`src/rtl/riscv_pkg.sv`:
```
// Shared RISC-V constants for the fetch and decode stages: widths, reset PC,
// canonical NOP and base opcode encodings.
package riscv_pkg;
  localparam int XLEN       = 32;
  localparam int INST_W     = 32;
  localparam int INST_BYTES = 4;

  localparam logic [31:0] RESET_PC_DEFAULT = 32'h0000_0000;
  localparam logic [31:0] NOP              = 32'h0000_0013;

  localparam logic [6:0] OPC_LUI    = 7'b0110111;
  localparam logic [6:0] OPC_AUIPC  = 7'b0010111;
  localparam logic [6:0] OPC_JAL    = 7'b1101111;
  localparam logic [6:0] OPC_JALR   = 7'b1100111;
  localparam logic [6:0] OPC_BRANCH = 7'b1100011;
  localparam logic [6:0] OPC_LOAD   = 7'b0000011;
  localparam logic [6:0] OPC_STORE  = 7'b0100011;
  localparam logic [6:0] OPC_OP_IMM = 7'b0010011;
  localparam logic [6:0] OPC_OP     = 7'b0110011;
endpackage

```
`src/rtl/fetch_fifo.sv`:
```
// Prefetch FIFO: DEPTH x W circular buffer with combinational head.
// Flush wins over push and pop; push and pop together are legal even when full.
module fetch_fifo #(
  parameter int DEPTH = 2,
  parameter int W     = 32,
  localparam int AW   = $clog2(DEPTH),
  localparam int CW   = AW + 1
) (
  input  logic          clk,
  input  logic          rst,
  input  logic          flush,
  input  logic          push,
  input  logic [W-1:0]  push_data,
  input  logic          pop,
  output logic [CW-1:0] count,
  output logic [W-1:0]  head
);
  logic [W-1:0]  mem_q [DEPTH];
  logic [AW-1:0] wr_ptr_q, wr_ptr_d;
  logic [AW-1:0] rd_ptr_q, rd_ptr_d;
  logic [CW-1:0] count_q, count_d;

  always_comb begin
    wr_ptr_d = wr_ptr_q;
    rd_ptr_d = rd_ptr_q;
    count_d  = count_q;
    if (flush) begin
      wr_ptr_d = '0;
      rd_ptr_d = '0;
      count_d  = '0;
    end else begin
      if (push) wr_ptr_d = wr_ptr_q + AW'(1);
      if (pop)  rd_ptr_d = rd_ptr_q + AW'(1);
      count_d = count_q + CW'(push) - CW'(pop);
    end
  end

  always_ff @(posedge clk or posedge rst) begin
    if (rst) begin
      wr_ptr_q <= '0;
      rd_ptr_q <= '0;
      count_q  <= '0;
    end else begin
      wr_ptr_q <= wr_ptr_d;
      rd_ptr_q <= rd_ptr_d;
      count_q  <= count_d;
    end
  end

  // Storage needs no reset: count gates every read of it.
  always_ff @(posedge clk) begin
    if (push && !flush) mem_q[wr_ptr_q] <= push_data;
  end

  assign count = count_q;
  assign head  = mem_q[rd_ptr_q];
endmodule

```
`src/rtl/instruction_fetch.sv`:
```
// Fetch stage: PC owner, credit-limited imem requests, prefetch FIFO to decoder.
// Optional misaligned-redirect fault enabled by IFETCH_MISALIGN_CHK_EN.
module instruction_fetch
  import riscv_pkg::*;
#(
  parameter int               XLEN       = riscv_pkg::XLEN,
  parameter logic [XLEN-1:0]  RESET_PC   = XLEN'(RESET_PC_DEFAULT),
  parameter int               FIFO_DEPTH = 2
) (
  input  logic              clk,
  input  logic              rst,
  input  logic              redirect_valid,
  input  logic [XLEN-1:0]   redirect_pc,
  output logic              imem_req_valid,
  input  logic              imem_req_ready,
  output logic [XLEN-1:0]   imem_req_addr,
  input  logic              imem_rsp_valid,
  input  logic [INST_W-1:0] imem_rsp_data,
  output logic              inst_valid,
  input  logic              inst_ready,
  output logic [INST_W-1:0] inst_data,
  output logic [XLEN-1:0]   inst_pc
`ifdef IFETCH_MISALIGN_CHK_EN
  , output logic            fetch_fault
`endif
);
  localparam int CW = $clog2(FIFO_DEPTH) + 1;

  logic [XLEN-1:0] fetch_pc_q, fetch_pc_d;
  logic [XLEN-1:0] head_pc_q, head_pc_d;
  logic [CW-1:0]   inflight_q, inflight_d;
  logic [CW-1:0]   discard_q, discard_d;
  logic [CW-1:0]   fifo_count;
  logic [INST_W-1:0] fifo_head;
  logic [XLEN-1:0] target;
  logic [CW:0]     used;
  logic            fetch_blocked;
  logic            req_fire;
  logic            rsp_keep;
  logic            pop;

`ifdef IFETCH_MISALIGN_CHK_EN
  logic fault_q, fault_d;

  assign target = redirect_pc;

  always_comb begin
    fault_d = fault_q;
    if (redirect_valid) fault_d = (redirect_pc[1:0] != 2'b00);
  end

  always_ff @(posedge clk or posedge rst) begin
    if (rst) fault_q <= 1'b0;
    else     fault_q <= fault_d;
  end

  assign fetch_blocked = fault_q;
  assign fetch_fault   = fault_q;
`else
  assign target        = redirect_pc & ~XLEN'(3);
  assign fetch_blocked = 1'b0;
`endif

  // Only issue when every outstanding request is guaranteed a FIFO slot.
  assign used           = {1'b0, inflight_q} + {1'b0, fifo_count};
  assign imem_req_valid = !rst && !redirect_valid && !fetch_blocked &&
                          (used < (CW+1)'(FIFO_DEPTH));
  assign imem_req_addr  = fetch_pc_q;
  assign req_fire       = imem_req_valid && imem_req_ready;
  assign rsp_keep       = imem_rsp_valid && (discard_q == '0) && !redirect_valid;
  assign pop            = inst_valid && inst_ready && !redirect_valid;

  always_comb begin
    fetch_pc_d = fetch_pc_q;
    head_pc_d  = head_pc_q;
    inflight_d = inflight_q + CW'(req_fire) - CW'(imem_rsp_valid);
    discard_d  = discard_q;
    if (redirect_valid) begin
      fetch_pc_d = target;
      head_pc_d  = target;
      discard_d  = inflight_q - CW'(imem_rsp_valid);
    end else begin
      if (req_fire) fetch_pc_d = fetch_pc_q + XLEN'(INST_BYTES);
      if (pop)      head_pc_d  = head_pc_q + XLEN'(INST_BYTES);
      if (imem_rsp_valid && (discard_q != '0)) discard_d = discard_q - CW'(1);
    end
  end

  always_ff @(posedge clk or posedge rst) begin
    if (rst) begin
      fetch_pc_q <= RESET_PC;
      head_pc_q  <= RESET_PC;
      inflight_q <= '0;
      discard_q  <= '0;
    end else begin
      fetch_pc_q <= fetch_pc_d;
      head_pc_q  <= head_pc_d;
      inflight_q <= inflight_d;
      discard_q  <= discard_d;
    end
  end

  fetch_fifo #(
    .DEPTH (FIFO_DEPTH),
    .W     (INST_W)
  ) u_fifo (
    .clk       (clk),
    .rst       (rst),
    .flush     (redirect_valid),
    .push      (rsp_keep),
    .push_data (imem_rsp_data),
    .pop       (pop),
    .count     (fifo_count),
    .head      (fifo_head)
  );

  assign inst_valid = (fifo_count != '0);
  assign inst_data  = fifo_head;
  assign inst_pc    = head_pc_q;

  a_rsp_needs_inflight: assert property (@(posedge clk) disable iff (rst)
    imem_rsp_valid |-> (inflight_q != '0));
  a_discard_le_inflight: assert property (@(posedge clk) disable iff (rst)
    discard_q <= inflight_q);
endmodule

```
`config.mk`:
```
export PLATFORM = asap7
export DESIGN_NAME = instruction_fetch
export DESIGN_NICKNAME = d
export VERILOG_FILES = /design/src/rtl/riscv_pkg.sv /design/src/rtl/fetch_fifo.sv /design/src/rtl/instruction_fetch.sv
export SDC_FILE = /design/constraint.sdc
export NUM_CORES = 1
export LEC_CHECK = 0
export ABC_CLOCK_PERIOD_IN_PS = 1080
export BUFFER_PORTS_ARGS = -buffer_cell BUFx4_ASAP7_75t_R
export CAP_MARGIN = 20
export CORE_MARGIN = 2.5
export CORE_UTILIZATION = 60
export CORNER = TC
export DETAILED_ROUTE_END_ITERATION = 10
export PLACE_DENSITY = 0.87
export RECOVER_POWER = 100
export SLEW_MARGIN = 0
export SYNTH_ARGS = -nofsm -noshare
export SYNTH_HDL_FRONTEND = slang
export SYNTH_SLANG_ARGS = --single-unit
```
`constraint.sdc`:
```
# times in ps, capacitances in fF
create_clock -name clk -period 1080 [get_ports clk]
set_input_delay 162 -clock clk [delete_from_list [all_inputs] [get_ports clk]]
set_output_delay 162 -clock clk [all_outputs]
set_load 2 [all_outputs]
```
==> results of run 1 <==
## worst paths after layout
| path | endpoint | slack, ps | cells past startpoint |
|---|---|---|---|
| min reg2reg | u_fifo.mem_q[1][28] | 66 | 2 |
| min | u_fifo.mem_q[1][28] | 66 | 2 |
| max in group asynchronous | inst_pc[15] | 829 | 3 |
| max reg2reg | imem_req_addr[6] | 684 | 5 |
| min in group asynchronous | imem_req_addr[3] | 168 | 3 |
| max | imem_req_valid | 438 | 6 |
## metrics by stage
step	hold slack [ps]	setup WS, ps	total power [mW]	cells	utilization
global route	67.2	420	0.710	1089	0.777
finish	65.6	438	0.689	1089	0.777
detailed placement	65.2	498	0.493	1057	0.734
global placement	65.3	501	0.490	1057	0.734
CTS	65.8	503	0.692	1089	0.778
floorplan	64.3	467	0.420	848	-
## state kept, by name (all words and copies together), names as in the netlist
register,cells
discard_q,2
inflight_q,2
u_fifo.count,2
imem_req_addr,30
u_fifo.wr_ptr_q,1
inst_pc,30
u_fifo.mem_q,64
u_fifo.rd_ptr_q,1
## cell usage in the layout (no fill, tap or decap), drive strengths merged, types with 6 or more instances in the layout
cell	count
BUF	191
INV	106
NAND2	81
AO21	80
OA21	72
DFFASRHQN	68
TIEHI	68
DFFHQN	64
NOR2	43
XNOR2	29
OR3	28
OAI21	28
OR4	25
AND2	23
OR2	16
OR5	11
OA211	11
AND4	10
AO32	8
AND3	8
AO22	6
## per-layer routing
metal	wire [µm]	global-route usage	part of all wire	vias up
M4	369	0.0490	0.15	128
M3	1060	0.160	0.44	590
M7	0	0	0	-
M5	157	0.0373	0.065	0
M1	-	-	-	2937
M6	0	0	0	0
M2	831	0.193	0.34	4098
## logic make-up (layout without fill, tap and decap cells)
kind of cell    Yosys count  count (layout)
buf+inv                 150             297
compound gates          213             213
xor+xnor                 31              31
other cells               2              72
flops                   132             132
simple gates            250             250
## area by class of cell
cell class              instances  area [µm²]  area share
repair buffers                166        16.8       0.131
multi-input cells             494        49.7       0.387
clock buffers                  25        6.55      0.0510
clock inverters                 7       0.671     0.00523
tie cells                      72        3.15      0.0245
flip-flops and latches        132        44.4       0.346
inverters                      99        4.33      0.0337
well taps                      94        2.74      0.0214
## worst max-delay path: cells and delay by family
family / cells / cell delay [ps]
simple gates: 1 / 46
compound gates: 1 / 23
buf+inv: 4 / 235
## report_power, final
group | total (mW) | switching [mW] | internal [mW]
clock network | 0.200 | 0.0651 | 0.134
logic | 0.245 | 0.101 | 0.144
registers | 0.244 | 0.0402 | 0.204
==> impl_results.html, run 1 <==
<table>
<tr><th>Metric</th><th>Value</th></tr>
<tr><th colspan="2">Clocking</th></tr>
<tr><td>Post-cts gate resize count</td><td>0</td></tr>
<tr><td>Root buf cell</td><td>BUFx4_ASAP7_75t_R</td></tr>
<tr><td>TritonCTS clock tree</td><td>built</td></tr>
<tr><td>Clk Latency, worst-skew pair</td><td>85 ps</td></tr>
<tr><td>Clock transition at the registers of the reported paths</td><td>16 ps</td></tr>
<tr><td>Maximum buffer depth of the clock tree</td><td>2</td></tr>
<tr><td>CTS Buf Count</td><td>17</td></tr>
<tr><td>Post-cts hold buffer count</td><td>0</td></tr>
<tr><td>CTS sink cnt</td><td>132</td></tr>
<tr><td>Number of H-tree levels</td><td>4</td></tr>
<tr><td>Post-CTS setup buffers</td><td>0</td></tr>
<tr><th colspan="2">Synthesis</th></tr>
<tr><td>Syn. warnings</td><td>1</td></tr>
<tr><td>Simple-gate portion of the synthesized area</td><td>0.224</td></tr>
<tr><td>Yosys top cell by area</td><td>DFFASRHQNx1_ASAP7_75t_R</td></tr>
<tr><td>Xor and xnor area share after synthesis</td><td>0.0486</td></tr>
<tr><td>Share of synthesized area occupied by flip-flops and latches</td><td>0.434</td></tr>
<tr><td>Combinational family with the most area after synthesis</td><td>simple AND/OR/NAND/NOR gates</td></tr>
<tr><td>Netlist area before placement</td><td>102 µm²</td></tr>
<tr><td>Count of mapped cells out of synthesis</td><td>778</td></tr>
<tr><td>Most frequent cell after synthesis</td><td>INVx1_ASAP7_75t_R</td></tr>
<tr><td>Mean Syn Cell Area</td><td>0.132 µm²</td></tr>
<tr><td>Post-synth top cells</td><td>INVx1_ASAP7_75t_R (99), NAND2x1_ASAP7_75t_R (81), AO21x1_ASAP7_75t_R (80), OA21x2_ASAP7_75t_R (72), DFFASRHQNx1_ASAP7_75t_R (68)</td></tr>
<tr><td>Total of flip-flops plus latches after synthesis</td><td>132</td></tr>
<tr><td>Fraction of the mapped netlist area in compound gates</td><td>0.213</td></tr>
<tr><td>Netlist cell types</td><td>31</td></tr>
<tr><td>Ranking of synthesized cells by area</td><td>DFFASRHQNx1_ASAP7_75t_R (25%), DFFHQNx1_ASAP7_75t_R (18%), OA21x2_ASAP7_75t_R (7.2%), NAND2x1_ASAP7_75t_R (6.9%), AO21x1_ASAP7_75t_R (6.8%)</td></tr>
<tr><td>Top cell type's share of synthesized area</td><td>0.252</td></tr>
<tr><td>Adder-Cell Fraction of Synth Area</td><td>0</td></tr>
<tr><td>Dominant synthesized flop cell</td><td>DFFASRHQNx1_ASAP7_75t_R</td></tr>
<tr><td>FFs w/ async S/R, synth</td><td>0.515</td></tr>
<tr><th colspan="2">Worst setup path</th></tr>
<tr><td>Series of cell instances along the critical path</td><td>BUFx2 -&gt; INVx1 -&gt; BUFx2 -&gt; AND4x1 -&gt; OA21x2 -&gt; BUFx4</td></tr>
<tr><td>Library cell contributing the largest single delay on the critical path</td><td>BUFx2_ASAP7_75t_R</td></tr>
<tr><td>Required time of the worst setup path</td><td>918 ps</td></tr>
<tr><td>Critical path origin</td><td>redirect_valid</td></tr>
<tr><td>Startpoint of the most critical register-to-register path</td><td>inflight_q[0]</td></tr>
<tr><td>Worst path arrival time</td><td>480 ps</td></tr>
<tr><td>Launching element type of the critical path</td><td>input pin</td></tr>
<tr><td>Critical path fanouts, max</td><td>61</td></tr>
<tr><td>WS Path Type</td><td>in -&gt; out</td></tr>
<tr><td>Endpoint kind of the worst setup timing path</td><td>output port</td></tr>
<tr><td>Most repeated library cell on the critical path</td><td>BUFx2_ASAP7_75t_R</td></tr>
<tr><td>Critical Path Max Stage Delay</td><td>90 ps</td></tr>
<tr><th colspan="2">Pwr</th></tr>
<tr><td>Max IR drop VDD</td><td>1.94 mV</td></tr>
<tr><td>Power density relative to cell area</td><td>5370 nW/µm²</td></tr>
<tr><td>Static Leakage</td><td>99.4 nW</td></tr>
<tr><th colspan="2">GRT</th></tr>
<tr><td>Remaining global-route overflow</td><td>0</td></tr>
<tr><td>Combined global-route utilization of all metal layers</td><td>0.0888</td></tr>
<tr><td>Vias in the first global route</td><td>6,995</td></tr>
<tr><td>Wire length of the first global-routing pass</td><td>3.67 mm</td></tr>
<tr><td>Pin count of the biggest net entering global routing</td><td>71</td></tr>
<tr><th colspan="2">Place</th></tr>
<tr><td>Instance area at placement</td><td>121 µm²</td></tr>
<tr><td>Count of buffers inserted at the top-level ports</td><td>161</td></tr>
<tr><td>Final estimated routing congestion in global placement</td><td>0.534</td></tr>
<tr><td>Placed wire-length estimate</td><td>1.80 mm</td></tr>
<tr><th colspan="2">Drt</th></tr>
<tr><td>Wirelength, routed</td><td>2.42 mm</td></tr>
<tr><td>Iteration-0 DRC count of the detailed router</td><td>271</td></tr>
<tr><td>First-pass iteration count of the detailed router</td><td>4</td></tr>
<tr><td>Via/cell ratio</td><td>7.12</td></tr>
<tr><td>Post-route DRC</td><td>0</td></tr>
<tr><td>Post-DR wirelength/cell</td><td>2.22 µm</td></tr>
<tr><td>Routed Antenna Nets</td><td>0</td></tr>
<tr><td>Total vias in the final route</td><td>7,753</td></tr>
<tr><th colspan="2">Timing</th></tr>
<tr><td>Clock skew</td><td>6.26 ps</td></tr>
<tr><td>Shortest clock period the worst path allows after layout</td><td>642 ps</td></tr>
<tr><td>Share of the clock period used by the worst path</td><td>0.594</td></tr>
<tr><td>Max frequency</td><td>1560 MHz</td></tr>
<tr><td>Setup repair after global routing missed its margin</td><td>no</td></tr>
<tr><td>Final-report setup violation count</td><td>0</td></tr>
<tr><td>Slew @ Worst Pin</td><td>332 ps</td></tr>
<tr><td>Final hold violation count</td><td>0</td></tr>
<tr><td>Setup_tns</td><td>0 ps</td></tr>
<tr><td>Fin. max-slew vios</td><td>58</td></tr>
<tr><td>Worst slew margin relative to its limit</td><td>-0.0362</td></tr>
<tr><th colspan="2">Die</th></tr>
<tr><td>Number of placement rows</td><td>47</td></tr>
<tr><td>Initial Util</td><td>0.620</td></tr>
<tr><td>Core region area</td><td>165 µm²</td></tr>
<tr><td>Number of primary I/O pins</td><td>168</td></tr>
<tr><td>Area of the die</td><td>326 µm²</td></tr>
<tr><td>Die Y</td><td>18.1 µm</td></tr>
<tr><td>Die W</td><td>18.1 µm</td></tr>
<tr><th colspan="2">Layout</th></tr>
<tr><td>Area Growth Syn to Fin</td><td>25.3%</td></tr>
<tr><td>Total non-filler cell area in the finished layout</td><td>128 µm²</td></tr>
<tr><td># nets final</td><td>1,052</td></tr>
<tr><td>Ant. Diodes</td><td>0</td></tr>
<tr><td>Ratio of cells with drive above 1 in the final layout</td><td>0.354</td></tr>
<tr><td>Fill count</td><td>814</td></tr>
<tr><th colspan="2">Hold path</th></tr>
<tr><td>Worst min path class</td><td>reg -&gt; reg</td></tr>
<tr><td>Hold Path Origin</td><td>u_fifo.mem_q[1][28]</td></tr>
<tr><th colspan="2">Run status</th></tr>
<tr><td>Result of the run</td><td>finished, violations left</td></tr>
<tr><td>Violated checks</td><td>max-slew violations</td></tr>
<tr><th colspan="2">Job</th></tr>
<tr><td>Max capacitance violation total</td><td>0</td></tr>
</table>
Power figures use the tool's default switching activity.
==> run 2: changes to the inputs <==
- ABC_CLOCK_PERIOD_IN_PS: 1080 -> 610
- CORE_UTILIZATION: 60 -> 56
- PLACE_DENSITY: 0.87 -> 0.82
- clock period: 1080 -> 610 ps (I/O delays scaled with it)
==> run 2 against run 1 <==
  * The flow now finishes without violations
  * Critical path depth unchanged
  * Power up 69%
  * Core utilization fell by 5.9 points
  * Sequential share of layout area rose by 0.17 points
  * Sequential cell count unchanged
  * Non-clock buffer count grew 3
  * Clock skew is 0.66 ps higher
  * Hold slack got worse by 40 ps
  * Clock power grew 49%
  * Critical path type unchanged
  * Largest power group unchanged
==> impl_results.html, run 2 (synthesized netlist as in run 1, its figures left out) <==
<table>
<tr><th>Metric</th><th>Value</th></tr>
<tr><th colspan="2">Run status</th></tr>
<tr><td>Result of the run</td><td>complete, no violations</td></tr>
<tr><th colspan="2">Drt</th></tr>
<tr><td>Routed Antenna Nets</td><td>0 (unchanged)</td></tr>
<tr><td>Wirelength, routed</td><td>2.40 mm (-0.78%)</td></tr>
<tr><td>Via/cell ratio</td><td>7.02 (-1.4%)</td></tr>
<tr><td>Post-route DRC</td><td>0 (unchanged)</td></tr>
<tr><td>First-pass iteration count of the detailed router</td><td>3 (-1)</td></tr>
<tr><td>Iteration-0 DRC count of the detailed router</td><td>228 (-16%)</td></tr>
<tr><td>Total vias in the final route</td><td>7,695 (-0.75%)</td></tr>
<tr><td>Post-DR wirelength/cell</td><td>2.19 µm (-1.4%)</td></tr>
<tr><th colspan="2">Worst setup path</th></tr>
<tr><td>Required time of the worst setup path</td><td>519 ps (-400 ps)</td></tr>
<tr><td>Depth of the worst register-to-register path</td><td>5 (unchanged)</td></tr>
<tr><td>Endpoint of the worst setup timing path</td><td>imem_req_valid</td></tr>
<tr><td>Startpoint of the most critical register-to-register path</td><td>discard_q[1]</td></tr>
<tr><td>Critical register-to-register path endpoint</td><td>u_fifo.mem_q[0][4]</td></tr>
<tr><td>Launching element type of the critical path</td><td>input pin</td></tr>
<tr><td>Slack of the worst reg-to-reg path</td><td>211 ps (-474 ps)</td></tr>
<tr><td>Worst path arrival time</td><td>355 ps (-125 ps)</td></tr>
<tr><td>Critical path origin</td><td>rst</td></tr>
<tr><td>WS Path Type</td><td>in -&gt; out</td></tr>
<tr><td>Endpoint kind of the worst setup timing path</td><td>output port</td></tr>
<tr><td>Critical path fanouts, max</td><td>69 (+13%)</td></tr>
<tr><th colspan="2">Clocking</th></tr>
<tr><td>Post-cts hold buffer count</td><td>0 (unchanged)</td></tr>
<tr><td>TritonCTS clock tree</td><td>built</td></tr>
<tr><td>Post-cts gate resize count</td><td>0 (unchanged)</td></tr>
<tr><td>CTS sink cnt</td><td>132 (unchanged)</td></tr>
<tr><td>Root buf cell</td><td>BUFx4_ASAP7_75t_R</td></tr>
<tr><td>Maximum buffer depth of the clock tree</td><td>2 (unchanged)</td></tr>
<tr><td>Clk Latency, worst-skew pair</td><td>85 ps (about the same)</td></tr>
<tr><td>Number of H-tree levels</td><td>4 (unchanged)</td></tr>
<tr><td>Post-CTS setup buffers</td><td>0 (unchanged)</td></tr>
<tr><td>CTS Buf Count</td><td>17 (unchanged)</td></tr>
<tr><td>Clock transition at the registers of the reported paths</td><td>15 ps (about the same)</td></tr>
<tr><th colspan="2">Layout</th></tr>
<tr><td>Layout Cells excl Fill</td><td>1,096 (+0.64%)</td></tr>
<tr><td>Ant. Diodes</td><td>0 (unchanged)</td></tr>
<tr><td># nets final</td><td>1,055 (+0.29%)</td></tr>
<tr><td>Fill count</td><td>938 (+15%)</td></tr>
<tr><td>Area Growth Syn to Fin</td><td>24.7%</td></tr>
<tr><td>Flip-flop count of the largest register after layout</td><td>64 (unchanged)</td></tr>
<tr><td>Ratio of cells with drive above 1 in the final layout</td><td>0.356 (+0.00194)</td></tr>
<tr><td>Most common cell after layout, fill and taps aside</td><td>BUFx4_ASAP7_75t_R</td></tr>
<tr><td>Area taken by flip-flops and latches</td><td>44.4 µm² (unchanged)</td></tr>
<tr><td>Footprint of the multi-input gates</td><td>49.7 µm² (unchanged)</td></tr>
<tr><td>Register ranked first by flip-flop count</td><td>u_fifo.mem_q</td></tr>
<tr><td>Commonest non-fill, non-tap cells in the layout</td><td>BUFx4_ASAP7_75t_R (162), INVx1_ASAP7_75t_R (99), NAND2x1_ASAP7_75t_R (81)</td></tr>
<tr><th colspan="2">Die</th></tr>
<tr><td>Die Y</td><td>18.5 µm (+2.5%)</td></tr>
<tr><td>Initial Util</td><td>0.576 (-0.0444)</td></tr>
<tr><td>Area of the die</td><td>343 µm² (+5.1%)</td></tr>
<tr><td>Number of primary I/O pins</td><td>168 (unchanged)</td></tr>
<tr><td>Die W</td><td>18.5 µm (+2.5%)</td></tr>
<tr><td>Number of placement rows</td><td>49 (+4.3%)</td></tr>
<tr><td>Core region area</td><td>178 µm² (+7.7%)</td></tr>
<tr><th colspan="2">Timing</th></tr>
<tr><td>Final hold violation count</td><td>0 (unchanged)</td></tr>
<tr><td>Clock skew</td><td>6.92 ps (+0.663 ps)</td></tr>
<tr><td>Slew @ Worst Pin</td><td>317 ps (-14.5 ps)</td></tr>
<tr><td>Final Worst Setup Slack</td><td>163 ps (-275 ps)</td></tr>
<tr><td>Minimum hold slack</td><td>26.1 ps (-39.6 ps)</td></tr>
<tr><td>Setup_tns</td><td>0 ps (unchanged)</td></tr>
<tr><td>Shortest clock period the worst path allows after layout</td><td>447 ps</td></tr>
<tr><td>Setup repair after global routing missed its margin</td><td>no</td></tr>
<tr><td>Final-report setup violation count</td><td>0 (unchanged)</td></tr>
<tr><td>Fin. max-slew vios</td><td>0 (-100%)</td></tr>
<tr><td>Share of the clock period used by the worst path</td><td>0.733</td></tr>
<tr><td>Worst slew margin relative to its limit</td><td>0.00920 (+0.0454)</td></tr>
<tr><td>Max frequency</td><td>2240 MHz</td></tr>
<tr><th colspan="2">GRT</th></tr>
<tr><td>Combined global-route utilization of all metal layers</td><td>0.0847 (-0.00411)</td></tr>
<tr><td>Pin count of the biggest net entering global routing</td><td>70 (-1.4%)</td></tr>
<tr><td>Vias in the first global route</td><td>6,965 (-0.43%)</td></tr>
<tr><td>Remaining global-route overflow</td><td>0 (unchanged)</td></tr>
<tr><td>Wire length of the first global-routing pass</td><td>3.72 mm (+1.4%)</td></tr>
<tr><th colspan="2">Place</th></tr>
<tr><td>Cell count after placement</td><td>1,064 (+0.66%)</td></tr>
<tr><td>Placed wire-length estimate</td><td>1.81 mm (+0.67%)</td></tr>
<tr><td>Final estimated routing congestion in global placement</td><td>0.538 (+0.75%)</td></tr>
<tr><td>Count of buffers inserted at the top-level ports</td><td>161 (unchanged)</td></tr>
<tr><td>Worst slack at placement</td><td>203 ps (-295 ps)</td></tr>
<tr><th colspan="2">Pwr</th></tr>
<tr><td>Power density relative to cell area</td><td>9120 nW/µm² (+70%)</td></tr>
<tr><td>Static Leakage</td><td>97.6 nW (-1.8%)</td></tr>
<tr><td>Max IR drop VDD</td><td>3.45 mV (+78%)</td></tr>
<tr><th colspan="2">Job</th></tr>
<tr><td>Max capacitance violation total</td><td>0 (unchanged)</td></tr>
<tr><th colspan="2">Hold path</th></tr>
<tr><td>Worst min path class</td><td>in -&gt; reg</td></tr>
</table>
==> run 2: cell types whose count changed in the layout (fill, tap and decap cells not counted) <==
cell	previous run	this run
BUFx24_ASAP7_75t_R	7	3
INVx5_ASAP7_75t_R	1	4
BUFx2_ASAP7_75t_R	6	8
BUFx10_ASAP7_75t_R	16	17
BUFx4_ASAP7_75t_R	161	162
BUFx4f_ASAP7_75t_R	1	2
CKINVDCx5p33_ASAP7_75t_R	0	1
INVx3_ASAP7_75t_R	3	2
INVx6_ASAP7_75t_R	3	2
==> run 2: report_power, final <==
group          total, mW  internal [mW]  switching [mW]
clock network      0.299          0.185           0.114
logic              0.434          0.254           0.180
registers          0.431          0.361          0.0696
total               1.16          0.801           0.364
==> run 2: area by class of cell <==
cell class / count / share of cell area
Multi-Input combinational cell: 494 / 0.389
Tie cell: 72 / 0.0247
Sequential cell: 132 / 0.348
Clock buffer: 23 / 0.0401
Inverter: 99 / 0.0339
Timing Repair Buffer: 169 / 0.133
Tap cell: 98 / 0.0224
Clock inverter: 9 / 0.00868
==> run 2: metrics by stage <==
step / util / area, µm² / power, mW
CTS: 0.719 / 128 / 1.17
floorplan: - / 105 / 0.744
global route: 0.718 / 128 / 1.20
detailed placement: 0.684 / 122 / 0.875
global placement: 0.684 / 122 / 0.870
finish: 0.718 / 128 / 1.16
==> run 2: how the worst min path moves through the flow <==
stage | from | end | cells after the start
2_1_floorplan | u_fifo.mem_q[1][0] | u_fifo.mem_q[1][0] | 2
3_3_place_gp | u_fifo.mem_q[1][28] | u_fifo.mem_q[1][28] | 2
5_1_grt | redirect_valid | imem_req_addr[6] | 2
3_5_place_dp | u_fifo.mem_q[1][4] | u_fifo.mem_q[1][4] | 2
6_report | redirect_valid | imem_req_addr[6] | 2
4_1_cts | redirect_valid | imem_req_addr[6] | 2
==> run 2: layer usage <==
layer | global-route usage | vias up | wire [µm]
M5 | 0.0388 | 0 | 172
M4 | 0.0480 | 110 | 354
M6 | 0 | 0 | 0
M7 | 0 | - | 0
M2 | 0.186 | 4111 | 850
M3 | 0.147 | 531 | 1030
M1 | - | 2943 | -
==> run 2: critical path, cell delays in order <==
cell and delay, ps:
BUFx4_ASAP7_75t_R 23, INVx1_ASAP7_75t_R 11, BUFx2_ASAP7_75t_R 129, AND4x1_ASAP7_75t_R 51, OA21x2_ASAP7_75t_R 23, BUFx4_ASAP7_75t_R 25
